--- config.mk ---
export PLATFORM = ihp-sg13g2
export DESIGN_NAME = alu_arbiter
export DESIGN_NICKNAME = d
export VERILOG_FILES = /design/src/rtl/alu_pkg.sv /design/src/rtl/rr_arb2.sv /design/src/rtl/alu_arbiter.sv
export SDC_FILE = /design/constraint.sdc
export NUM_CORES = 1
export LEC_CHECK = 0
export CORE_MARGIN = 20
export CORE_UTILIZATION = 30
export CTS_BUF_LIST = sg13g2_buf_8
export CTS_CLUSTER_SIZE = 7
export DETAILED_ROUTE_END_ITERATION = 6
export DONT_BUFFER_PORTS = 1
export GPL_TIMING_DRIVEN = 0
export MAX_ROUTING_LAYER = Metal4
export SYNTH_ARGS = -nofsm -noshare
export SYNTH_HDL_FRONTEND = slang
export SYNTH_SLANG_ARGS = --single-unit
export TNS_END_PERCENT = 5
--- constraint.sdc ---
create_clock -name clk -period 1.2 [get_ports clk]
set_input_delay 0.06 -clock clk [delete_from_list [all_inputs] [get_ports clk]]
set_output_delay 0.06 -clock clk [all_outputs]
set_load 0.02 [all_outputs]
--- src/rtl/alu_pkg.sv ---
// Shared constants for the ALU datapath and the arbiter FSM encoding.
//   WIDTH / OPW : default operand/result and opcode widths
//   OP_*        : opcode values understood by the ALU
//   state_e     : arbiter FSM state encoding
package alu_pkg;

    localparam int unsigned WIDTH = 12;
    localparam int unsigned OPW   = 3;

    localparam logic [2:0] OP_ADD  = 3'b000;
    localparam logic [2:0] OP_AND  = 3'b001;
    localparam logic [2:0] OP_OR   = 3'b010;
    localparam logic [2:0] OP_XOR  = 3'b011;
    localparam logic [2:0] OP_SUB  = 3'b100;
    localparam logic [2:0] OP_SHL  = 3'b101;
    localparam logic [2:0] OP_SHR  = 3'b110;
    localparam logic [2:0] OP_PASS = 3'b111;

    typedef enum logic [1:0] {
        IDLE = 2'd0,
        EXEC = 2'd1,
        RESP = 2'd2
    } state_e;

endpackage

--- src/rtl/rr_arb2.sv ---
// Two-way round-robin picker (purely combinational).
//   valid_i      : request valid per requester
//   last_grant_i : requester served most recently
//   grant_c_o    : index of the winning requester
//   any_c_o      : at least one requester is valid
module rr_arb2 (
    input  logic [1:0] valid_i,
    input  logic       last_grant_i,
    output logic       grant_c_o,
    output logic       any_c_o
);

    // On a tie the requester that was not served last wins; otherwise the lone valid one.
    always_comb begin
        any_c_o   = |valid_i;
        grant_c_o = (valid_i == 2'b11) ? ~last_grant_i : valid_i[1];
    end

endmodule

--- src/rtl/alu_arbiter.sv ---
// Shares one combinational ALU between two requesters.
//   clk, rst                 : clock, synchronous active-high reset
//   req_valid/req_ready      : per-requester request handshake (req_ready combinational, IDLE only)
//   req_opcode*/req_op1_*/req_op2_* : request payload per requester
//   rsp_valid/rsp_ready      : per-requester response handshake
//   rsp_data                 : shared result bus
//   alu_opcode/alu_op1/alu_op2 : registered ALU drive, held between operations
//   alu_out                  : combinational ALU result
//   busy                     : FSM not in IDLE
//   grant_id                 : current/last owner
module alu_arbiter
    import alu_pkg::*;
#(
    parameter int unsigned WIDTH   = alu_pkg::WIDTH,
    parameter int unsigned OPW     = alu_pkg::OPW,
    parameter int unsigned ALU_LAT = 1
) (
    input  logic             clk,
    input  logic             rst,
    input  logic [1:0]       req_valid,
    output logic [1:0]       req_ready,
    input  logic [OPW-1:0]   req_opcode0,
    input  logic [OPW-1:0]   req_opcode1,
    input  logic [WIDTH-1:0] req_op1_0,
    input  logic [WIDTH-1:0] req_op1_1,
    input  logic [WIDTH-1:0] req_op2_0,
    input  logic [WIDTH-1:0] req_op2_1,
    output logic [1:0]       rsp_valid,
    input  logic [1:0]       rsp_ready,
    output logic [WIDTH-1:0] rsp_data,
    output logic [OPW-1:0]   alu_opcode,
    output logic [WIDTH-1:0] alu_op1,
    output logic [WIDTH-1:0] alu_op2,
    input  logic [WIDTH-1:0] alu_out,
    output logic             busy,
    output logic             grant_id
);

    localparam int unsigned CNT_W = 4;

    state_e             state_q,      state_d;
    logic               owner_q,      owner_d;
    logic               last_grant_q, last_grant_d;
    logic [CNT_W-1:0]   cnt_q,        cnt_d;
    logic [OPW-1:0]     opcode_q,     opcode_d;
    logic [WIDTH-1:0]   op1_q,        op1_d;
    logic [WIDTH-1:0]   op2_q,        op2_d;
    logic [WIDTH-1:0]   result_q,     result_d;

    logic               arb_grant;
    logic               arb_any;

    rr_arb2 u_rr_arb2 (
        .valid_i      (req_valid),
        .last_grant_i (last_grant_q),
        .grant_c_o    (arb_grant),
        .any_c_o      (arb_any)
    );

    // State and datapath registers.
    always_ff @(posedge clk) begin
        if (rst) begin
            state_q      <= IDLE;
            owner_q      <= 1'b0;
            last_grant_q <= 1'b1;
            cnt_q        <= '0;
            opcode_q     <= '0;
            op1_q        <= '0;
            op2_q        <= '0;
            result_q     <= '0;
        end else begin
            state_q      <= state_d;
            owner_q      <= owner_d;
            last_grant_q <= last_grant_d;
            cnt_q        <= cnt_d;
            opcode_q     <= opcode_d;
            op1_q        <= op1_d;
            op2_q        <= op2_d;
            result_q     <= result_d;
        end
    end

    // Next-state logic and the combinational request accept.
    always_comb begin
        state_d      = state_q;
        owner_d      = owner_q;
        last_grant_d = last_grant_q;
        cnt_d        = cnt_q;
        opcode_d     = opcode_q;
        op1_d        = op1_q;
        op2_d        = op2_q;
        result_d     = result_q;
        req_ready    = 2'b00;

        unique case (state_q)
            IDLE: begin
                if (arb_any) begin
                    req_ready[arb_grant] = 1'b1;
                    owner_d  = arb_grant;
                    opcode_d = arb_grant ? req_opcode1 : req_opcode0;
                    op1_d    = arb_grant ? req_op1_1   : req_op1_0;
                    op2_d    = arb_grant ? req_op2_1   : req_op2_0;
                    cnt_d    = CNT_W'(ALU_LAT - 1);
                    state_d  = EXEC;
                end
            end
            EXEC: begin
                // Operands have been stable for ALU_LAT cycles once cnt reaches zero.
                if (cnt_q == '0) begin
                    result_d = alu_out;
                    state_d  = RESP;
                end else begin
                    cnt_d = cnt_q - CNT_W'(1);
                end
            end
            RESP: begin
                if (rsp_ready[owner_q]) begin
                    last_grant_d = owner_q;
                    state_d      = IDLE;
                end
            end
            default: state_d = IDLE;
        endcase
    end

    // Outputs come straight from registers.
    always_comb begin
        rsp_valid  = (state_q == RESP) ? {owner_q, ~owner_q} : 2'b00;
        rsp_data   = result_q;
        alu_opcode = opcode_q;
        alu_op1    = op1_q;
        alu_op2    = op2_q;
        busy       = (state_q != IDLE);
        grant_id   = owner_q;
    end

endmodule

==> results of run 1 <==
==> power by group <==
part	total (uW)	internal (uW)	switching (uW)
clock network	944	554	390
logic	575	279	296
registers	2480	2320	161
==> placed cells by master (no fill, tap or decap) <==
cell           instances
nor2_1                 5
nand2_2               11
dfrbpq_2               1
buf_16                 1
nand3b_1               2
nand2b_1               3
nor2b_1                3
nand2_1               30
a221oi_1               1
inv_4                  1
a21oi_1               36
dfrbpq_1              46
nor2_2                 3
buf_2                  7
dlygate4sd3_1         24
nor2b_2                1
and3_1                 3
nand3_1                3
a21oi_2               10
a21o_1                15
nor4_1                 1
nand2b_2               1
tiehi                 47
or2_1                  1
and2_1                 3
buf_4                  7
inv_1                  3
buf_1                 18
buf_8                 15
nor4_2                 1
o21ai_1               31
a22oi_1               13
==> per-layer routing <==
layer | wire, um | track usage (%) | vias to the layer above
Metal1 | - | - | 1063
Metal2 | 6270 | 15.6 | 902
Metal3 | 4310 | 8.05 | 44
Metal4 | 199 | 0 | 0
Metal5 | 0 | - | -
==> final timing paths <==
| check | to | from |
|---|---|---|
| max reg2reg | alu_op1[7]$_SDFFE_PP0P_ | state_q[0]$_SDFFE_PP0P_ |
| min | alu_op1[9]$_SDFFE_PP0P_ | req_op1_0[9] |
| max | alu_op1[7]$_SDFFE_PP0P_ | state_q[0]$_SDFFE_PP0P_ |
| min reg2reg | cnt_q[3]$_SDFFE_PP0P_ | cnt_q[3]$_SDFFE_PP0P_ |
==> per-stage QoR <==
stage	setup WS, ps	util [%]	instances	area, sq um	hold slack [ps]
finish	84.3	39.0	347	5510	9.37
global route	-4.82	39.0	347	5510	11.1
CTS	-6.37	38.7	345	5460	2.77
detailed placement	-260	34.3	311	4840	162
global placement	205	33.4	294	4720	160
floorplan	339	-	294	4720	159
==> state kept, by name (all words and copies together) (netlist names) <==
register      cells
alu_op2          12
rsp_data         12
alu_op1          12
last_grant_q      1
alu_opcode        3
state_q           2
cnt_q             4
grant_id          1
==> cells in the mapped netlist <==
library cell  count  area share (%)
a21o_1           15             4.3
a21oi_1          36             7.5
a21oi_2          10             3.3
a221oi_1          1            0.33
a22oi_1          13             3.2
and2_1            3            0.62
and3_1            3            0.87
buf_1             6            0.99
buf_16            1             1.0
buf_2             4            0.83
buf_4             3            0.99
buf_8             6             3.2
dfrbpq_1         47              53
inv_1             3            0.37
nand2_1          30             5.0
nand2_2          11             2.7
nand2b_1          3            0.62
nand2b_2          1            0.33
nand3_1           3            0.62
nand3b_1          2            0.58
nor2_1            5            0.83
nor2_2            3            0.75
nor2b_1           3            0.62
nor2b_2           1            0.29
nor4_1            1            0.25
nor4_2            1            0.50
o21ai_1          31             6.4
or2_1             1            0.21
tiehi             1            0.17
==> kinds of logic (layout without fill, tap and decap cells) <==
logic type / count (synthesis) / after routing / synth area share (%)
and+or+nand+nor: 71 / 71 / 14.8
DFF: 47 / 47 / 52.5
other: 1 / 47 / 0.166
AOI/OAI and AO/OA: 106 / 106 / 25.1
buffers and inverters: 23 / 76 / 7.45
==> final cells by class <==
type	count	area share [%]
Tie cell	47	6.19
Clock buffer	9	3.86
Timing Repair Buffer	43	10.2
Clock inverter	1	0.0988
Buffer	20	5.63
Sequential cell	47	41.8
Multi-Input combinational cell	177	31.7
Inverter	3	0.395
==> timing repair <==
action | 4_1_cts | 5_1_grt
pin swaps | 0 | 4
setup endpoints to repair | 24 | 29
gates resized for setup | 6 | 8
hold buffers | 24 | 0
hold endpoints to repair | 24 | 0
setup buffers | 0 | 2
==> results.tsv, run 1 <==
metric	value	unit
status	finished clean	
worst_setup_path_start_kind	flip-flop	
tapCellCount	0	
ys_seq_area_share	52.5	%
yosysUniqueCellTypes	29	
place.gp.congestion	0.715	
initial_core_util	31.0	%
cp_top_family	buffers and inverters	
hold_path_depth	2	
max-clock-path-buffers	2	
period_share	93.0	%
path_cells	nor2_2, nand2b_1, buf_8, buf_4, buf_16, buf_4, a22oi_1, a21oi_1	
die_h	161	um
routed_via_density	5.79	
cts.clk_slew.worst_paths	30	ps
h-tree-depth	3	
end_kind	flip-flop	
fin_tns_setup	0	ps
cts-root-buf	buf_8	
fillers	885	
vias	2009	
dr.first_iter.drc_count	75	
area_delta_synth_final	25.6	%
die_width	161	um
regArea	0.00230	sq mm
antenna_found_initial	0	
crit_type	reg -> reg	
crit_fanout	8	
hold_path.class	in -> reg	
diodes	0	
peakVddDrop	17900	uV
fmaxAchievable	896	MHz
hold_viol_final	0	
rr_worst_depth	8	
place.port_buffers	0	
num_io_pins	117	
period_needed	1120	ps
clk_latency	170	ps
cts_tree	done	
rrSetupSlack	80	ps
rsz0062_at_grt	yes	
finalNetCount	420	
fin_skew	2.13	ps
crit_required	1250	ps
worst_slew_pin_slew	254	ps
layout-drive-gt1-share	17.0	%
drv_fanout	0	
avgSynthCellArea	17.7	sq um
ys_ff_latch	47	
slowest_stage	dfrbpq_1	
cpMostUsedCell	buf_4	
slew_violations	0	
synth_area	0.00438	sq mm
slowest_delay	210	ps
p_per_area	726	mW/mm^2
slew_headroom	89.9	%
dpl.hpwl	8630	um
grt_overflow_total	0	
p_leak	0.571	uW
arrival	1160	ps
path_buf_inv	4	
first_global_vias	2124	
grt_first_pass_wirelength	16000	um
drc_errors	0	
ant_nets	0	
clock-sinks	47	
p_total	4000	uW
synth_cells	248	
wl_per_cell	31.1	um
grt_usage	7.91	%
first_pass_iters	4	
num_rows	31	
setup_viol	0	
fp.coreArea	0.0141	sq mm
grt_max_degree	9	
worst-path-stages	8	
max_cap_violations	0	
finalWirelength	10800	um
multiInputGateArea	0.00175	sq mm
cts_buffers	9	
die_area	0.0259	sq mm
yosysWarnings	1	
No activity file was read; power rests on OpenSTA's default activity.
==> inputs of run 2 (changes only) <==
--- a/config.mk
+++ b/config.mk
@@ -5,7 +5,7 @@
 export SDC_FILE = /design/constraint.sdc
 export NUM_CORES = 1
 export LEC_CHECK = 0
-export CORE_MARGIN = 20
+export CORE_MARGIN = 30
 export CORE_UTILIZATION = 30
 export CTS_BUF_LIST = sg13g2_buf_8
 export CTS_CLUSTER_SIZE = 7
==> run 2 against run 1 <==
Effect of this change:
- largest cell class unchanged
- final area grew 0.40%
- largest power group unchanged
- critical endpoint unchanged
- routed wire length grew 13%
- maximum frequency shrank 0.40%
- clock-buffer cell count is the same
==> results.tsv, run 2 (synthesis results as in run 1) <==
metric	value	unit	change
fp.coreArea	0.0141	sq mm	unchanged
p_total	4020	uW	+0.56%
place.gp.congestion	0.707		-1.2%
slowest_delay	200	ps	about the same
dp_cells	311		unchanged
area_delta_synth_final	26.1	%	
min_from	rsp_ready[1]		
end_kind	flip-flop		
layout-drive-gt1-share	17.2	%	+0.24 points
fin_skew	4.80	ps	+2.67 ps
crit_fanout	8		unchanged
hold_path_depth	2		unchanged
grt_max_degree	9		unchanged
num_io_pins	117		unchanged
max_cap_violations	0		unchanged
path_buf_inv	3		-1
rrSetupSlack	80	ps	about the same
place_ws	-284	ps	-24.2 ps
clk_latency	170	ps	about the same
cts-root-buf	buf_8		
status	finished clean		
cp_top_family	buffers and inverters		
slowest_stage	dfrbpq_2		
num_rows	31		unchanged
vias	2064		+2.7%
first_global_vias	2206		+3.9%
die_area	0.0327	sq mm	+26%
r2r_end	alu_op1[7]$_SDFFE_PP0P_		
drc_errors	0		unchanged
p_leak	0.570	uW	about the same
fin_tns_setup	0	ps	unchanged
h-tree-depth	3		unchanged
slew_headroom	88.3	%	-1.6 points
rr_worst_depth	7		-1
path_cells	nor2_2, and3_1, buf_4, buf_8, buf_2, a22oi_1, a21oi_1		
antenna_found_initial	0		unchanged
final_cell_mix	47 x tiehi, 45 x dfrbpq_1, 36 x a21oi_1		
finalWirelength	12200	um	+13%
setup_slack	79.8	ps	-4.53 ps
clock-sinks	47		unchanged
initial_core_util	31.0	%	unchanged
peakVddDrop	5770	uV	-68%
die_width	181	um	+12%
arrival	1160	ps	about the same
cts.clk_slew.worst_paths	30	ps	about the same
final_util	39.2	%	+0.15 points
tapCellCount	0		unchanged
worst_setup_path_start_kind	flip-flop		
rsz0062_at_grt	yes		
dpl.hpwl	9870	um	+14%
cts_tree	done		
die_h	181	um	+12%
hold-path-endpoint	last_grant_q$_SDFFE_PP1P_		
hold_path.class	in -> reg		
crit_type	reg -> reg		
place.port_buffers	0		unchanged
dr.first_iter.drc_count	86		+15%
setup_viol	0		unchanged
grt_usage	7.01	%	-0.91 points
final_common_cell	tiehi		
routed_via_density	5.93		+2.4%
r2r-start	state_q[1]$_SDFFE_PP0P_		
drv_fanout	0		unchanged
grt_overflow_total	0		unchanged
fmaxAchievable	893	MHz	-0.40%
ant_nets	0		unchanged
first_pass_iters	4		unchanged
period_share	93.4	%	+0.38 points
p_per_area	728	mW/mm^2	+0.17%
worst_slew_pin_slew	292	ps	+38.9 ps
grt_first_pass_wirelength	17800	um	+11%
slew_violations	0		unchanged
crit_required	1240	ps	about the same
diodes	0		unchanged
wl_per_cell	35.1	um	+13%
fin_cells	348		+0.29%
cts_buffers	9		unchanged
period_needed	1120	ps	+4.53 ps
hold_viol_final	0		unchanged
max-clock-path-buffers	2		unchanged
finalNetCount	421		+0.24%
## run 2: stage by stage
step                area (sq um)  hold slack [ps]
floorplan                   4720              159
finish                      5530             35.7
CTS                         5490             26.2
detailed placement          4840              163
global placement            4720              161
global route                5530             37.0
## run 2: worst max-delay path by stage
stage,startpoint,cells past startpoint,end
floorplan,cnt_q[2]$_SDFFE_PP0P_,5,rsp_data[2]$_SDFFE_PP0P_
global placement,state_q[0]$_SDFFE_PP0P_,6,alu_op2[11]$_SDFFE_PP0P_
detailed placement,req_valid[1],10,cnt_q[2]$_SDFFE_PP0P_
CTS,state_q[0]$_SDFFE_PP0P_,7,alu_op1[4]$_SDFFE_PP0P_
global route,state_q[1]$_SDFFE_PP0P_,7,alu_opcode[2]$_SDFFE_PP0P_
finish,state_q[1]$_SDFFE_PP0P_,7,alu_op1[7]$_SDFFE_PP0P_
## run 2: timing repair
action                     CTS  global route
pin swaps                    0             4
hold buffers                25             0
setup endpoints to repair   25            29
setup buffers                0             2
gates resized for setup      8             7
hold endpoints to repair    25             0
## run 2: routing by layer
layer	up-vias	share of wire, %	track usage [%]	routed length [um]
Metal1	1062	-	-	-
Metal5	-	0	-	0
Metal4	0	2.2	0.0266	269
Metal2	948	58	13.7	7100
Metal3	54	40	7.21	4850
## run 2: cell type report
type                            instances  area [sq um]
Sequential cell                        47          2310
Multi-Input combinational cell        177          1750
Inverter                                3          21.8
Clock buffer                            9           212
Clock inverter                          1          5.44
Buffer                                 20           310
Fill cell                             879          8590
Timing Repair Buffer                   44           584
Tie cell                               47           341
## run 2: power by group
part / internal, uW / switching (uW) / total [uW]
clock: 554 / 392 / 946
combinational: 284 / 305 / 589
sequential: 2320 / 166 / 2490
==> inputs of run 3 (changes only) <==
--- a/config.mk
+++ b/config.mk
@@ -12,7 +12,7 @@
 export DETAILED_ROUTE_END_ITERATION = 6
 export DONT_BUFFER_PORTS = 1
 export GPL_TIMING_DRIVEN = 0
-export MAX_ROUTING_LAYER = Metal4
+export RECOVER_POWER = 50
 export SYNTH_ARGS = -nofsm -noshare
 export SYNTH_HDL_FRONTEND = slang
 export SYNTH_SLANG_ARGS = --single-unit
==> run 3 against run 2 <==
Effect of this change:
- first-iteration DRC count fell by 4.7%
- highest routed layer unchanged
- largest power group unchanged
- largest cell class unchanged
- maximum frequency rose by 0.58%
- worst setup slack improved by 6.5 ps
- critical endpoint is now alu_op1[11]$_SDFFE_PP0P_
==> results.tsv, run 3 (synthesis results as in run 1) <==
metric	value	unit	change
final_cell_mix	47 x tiehi, 45 x dfrbpq_1, 36 x a21oi_1		
path_cells	nor2_2, inv_4, nor2_2, buf_4, buf_4, buf_8, buf_2, a21oi_1		
wl_per_cell	34.9	um	-0.50%
slew_violations	0		unchanged
p_leak	0.570	uW	about the same
cts_tree	done		
netSwitchingFraction	21.3	%	-0.19 points
slew_headroom	88.2	%	-0.13 points
peakVddDrop	5760	uV	about the same
seqPwrFrac	62.0	%	+0.2 points
p_total	4010	uW	-0.33%
hold_path.class	in -> reg		
grt_first_pass_wirelength	17800	um	-0.48%
slowest_stage	dfrbpq_2		
vias	2090		+1.3%
drt-metal2-wl	7000	um	-1.5%
routed_via_density	6.01		+1.3%
place.port_buffers	0		unchanged
fmaxAchievable	898	MHz	+0.58%
finalInstanceArea	0.00552	sq mm	-0.13%
p_int	3160	uW	about the same
hold_viol_final	0		unchanged
clock-sinks	47		unchanged
area_delta_synth_final	26.0	%	
placedInstanceArea	0.00484	sq mm	unchanged
fin_skew	2.87	ps	-1.93 ps
drc_errors	0		unchanged
crit_required	1250	ps	about the same
dr.first_iter.drc_count	82		-4.7%
place.gp.congestion	0.566		-20%
route.metal4.wl	329	um	+22%
num_rows	31		unchanged
period_share	92.8	%	-0.54 points
slowest_delay	200	ps	about the same
grt_usage	5.05	%	-2.0 points
cts-root-buf	buf_8		
initial_core_util	31.0	%	unchanged
clk_latency	170	ps	about the same
antenna_found_initial	0		unchanged
diodes	0		unchanged
finalNetCount	421		unchanged
first_pass_iters	4		unchanged
max_cap_violations	0		unchanged
die_area	0.0327	sq mm	unchanged
worst_setup_path_start_kind	flip-flop		
layout-drive-gt1-share	17.0	%	-0.29 points
num_io_pins	117		unchanged
grt_overflow_total	0		unchanged
fp.coreArea	0.0141	sq mm	unchanged
p_sw	853	uW	-1.2%
arrival	1160	ps	about the same
rsz0062_at_grt	yes		
tapCellCount	0		unchanged
cts_buffers	9		unchanged
crit_fanout	8		unchanged
die_h	181	um	unchanged
setup_viol	0		unchanged
worst_slew_pin_slew	296	ps	+3.37 ps
finalWirelength	12200	um	-0.50%
fin_tns_setup	0	ps	unchanged
pwr-share-clk	23.4	%	about the same
grt_max_degree	9		unchanged
status	finished clean		
cts.clk_slew.worst_paths	30	ps	about the same
ant_nets	0		unchanged
end_kind	flip-flop		
h-tree-depth	3		unchanged
fillers	880		+0.11%
period_needed	1110	ps	-6.49 ps
pwr-share-comb	14.6	%	about the same
wl_metal3	4830	um	-0.35%
p_per_area	726	mW/mm^2	-0.20%
max-clock-path-buffers	2		unchanged
die_width	181	um	unchanged
drv_fanout	0		unchanged
first_global_vias	2203		-0.14%
dpl.hpwl	9870	um	unchanged
crit_type	reg -> reg		
final_common_cell	tiehi		
==> run 3: layout make-up <==
cell class / count / area (sq um) / share of cell area [%]
Tie cell: 47 / 341 / 6.18
Clock inverter: 1 / 5.44 / 0.0986
Inverter: 3 / 21.8 / 0.394
Sequential cell: 47 / 2310 / 41.8
Multi-Input combinational cell: 177 / 1750 / 31.6
Buffer: 20 / 303 / 5.49
Clock buffer: 9 / 212 / 3.84
Timing Repair Buffer: 44 / 584 / 10.6
==> run 3: worst paths after layout <==
kind	from	to	slack (ps)	cells after the start
hold reg to reg	cnt_q[3]$_SDFFE_PP0P_	cnt_q[3]$_SDFFE_PP0P_	310	2
hold / removal	rsp_ready[1]	last_grant_q$_SDFFE_PP1P_	40	2
setup reg to reg	state_q[1]$_SDFFE_PP0P_	alu_op1[11]$_SDFFE_PP0P_	90	8
setup / recovery	state_q[1]$_SDFFE_PP0P_	alu_op1[11]$_SDFFE_PP0P_	90	8
==> run 3: worst max-delay path: cells and delay by family, from the launching register on <==
family          cells  cell delay, ps
compound gates      1              80
buf+inv             5             490
flops               1             200
simple gates        2             210
==> run 3: routing by layer <==
| metal | GRT usage [%] | share of wire (%) | up-vias |
|---|---|---|---|
| Metal1 | - | - | 1062 |
| Metal5 | 0 | 0 | - |
| Metal3 | 7.20 | 40 | 65 |
| Metal4 | 0.0266 | 2.7 | 0 |
| Metal2 | 13.7 | 58 | 963 |
==> run 3: power groups by stage <==
stage / Clock (uW) / Sequential [uW] / Combinational, uW
finish: 938 / 2490 / 585
global route: 1030 / 2510 / 651
CTS: 980 / 2500 / 571
detailed placement: 0 / 2510 / 506
global placement: 0 / 2510 / 465
floorplan: 0 / 2460 / 387
==> run 3: what timing repair did <==
action / 4_1_cts / 5_1_grt
resized for setup: 8 / 7
hold buffers: 25 / 0
endpoints found under the setup margin: 25 / 29
setup buffers: 0 / 2
hold endpoints to repair: 25 / 0
pin swaps: 0 / 4
==> run 3: through the flow <==
stage	utilization, %	setup WS [ps]	std cells	hold slack [ps]
after floorplan	-	339	294	159
after global placement	33.4	190	294	161
after detailed placement	34.3	-284	311	163
after CTS	38.9	7.08	346	26.2
after global routing	39.1	-0.947	348	37.0
final	39.1	86.3	348	40.2
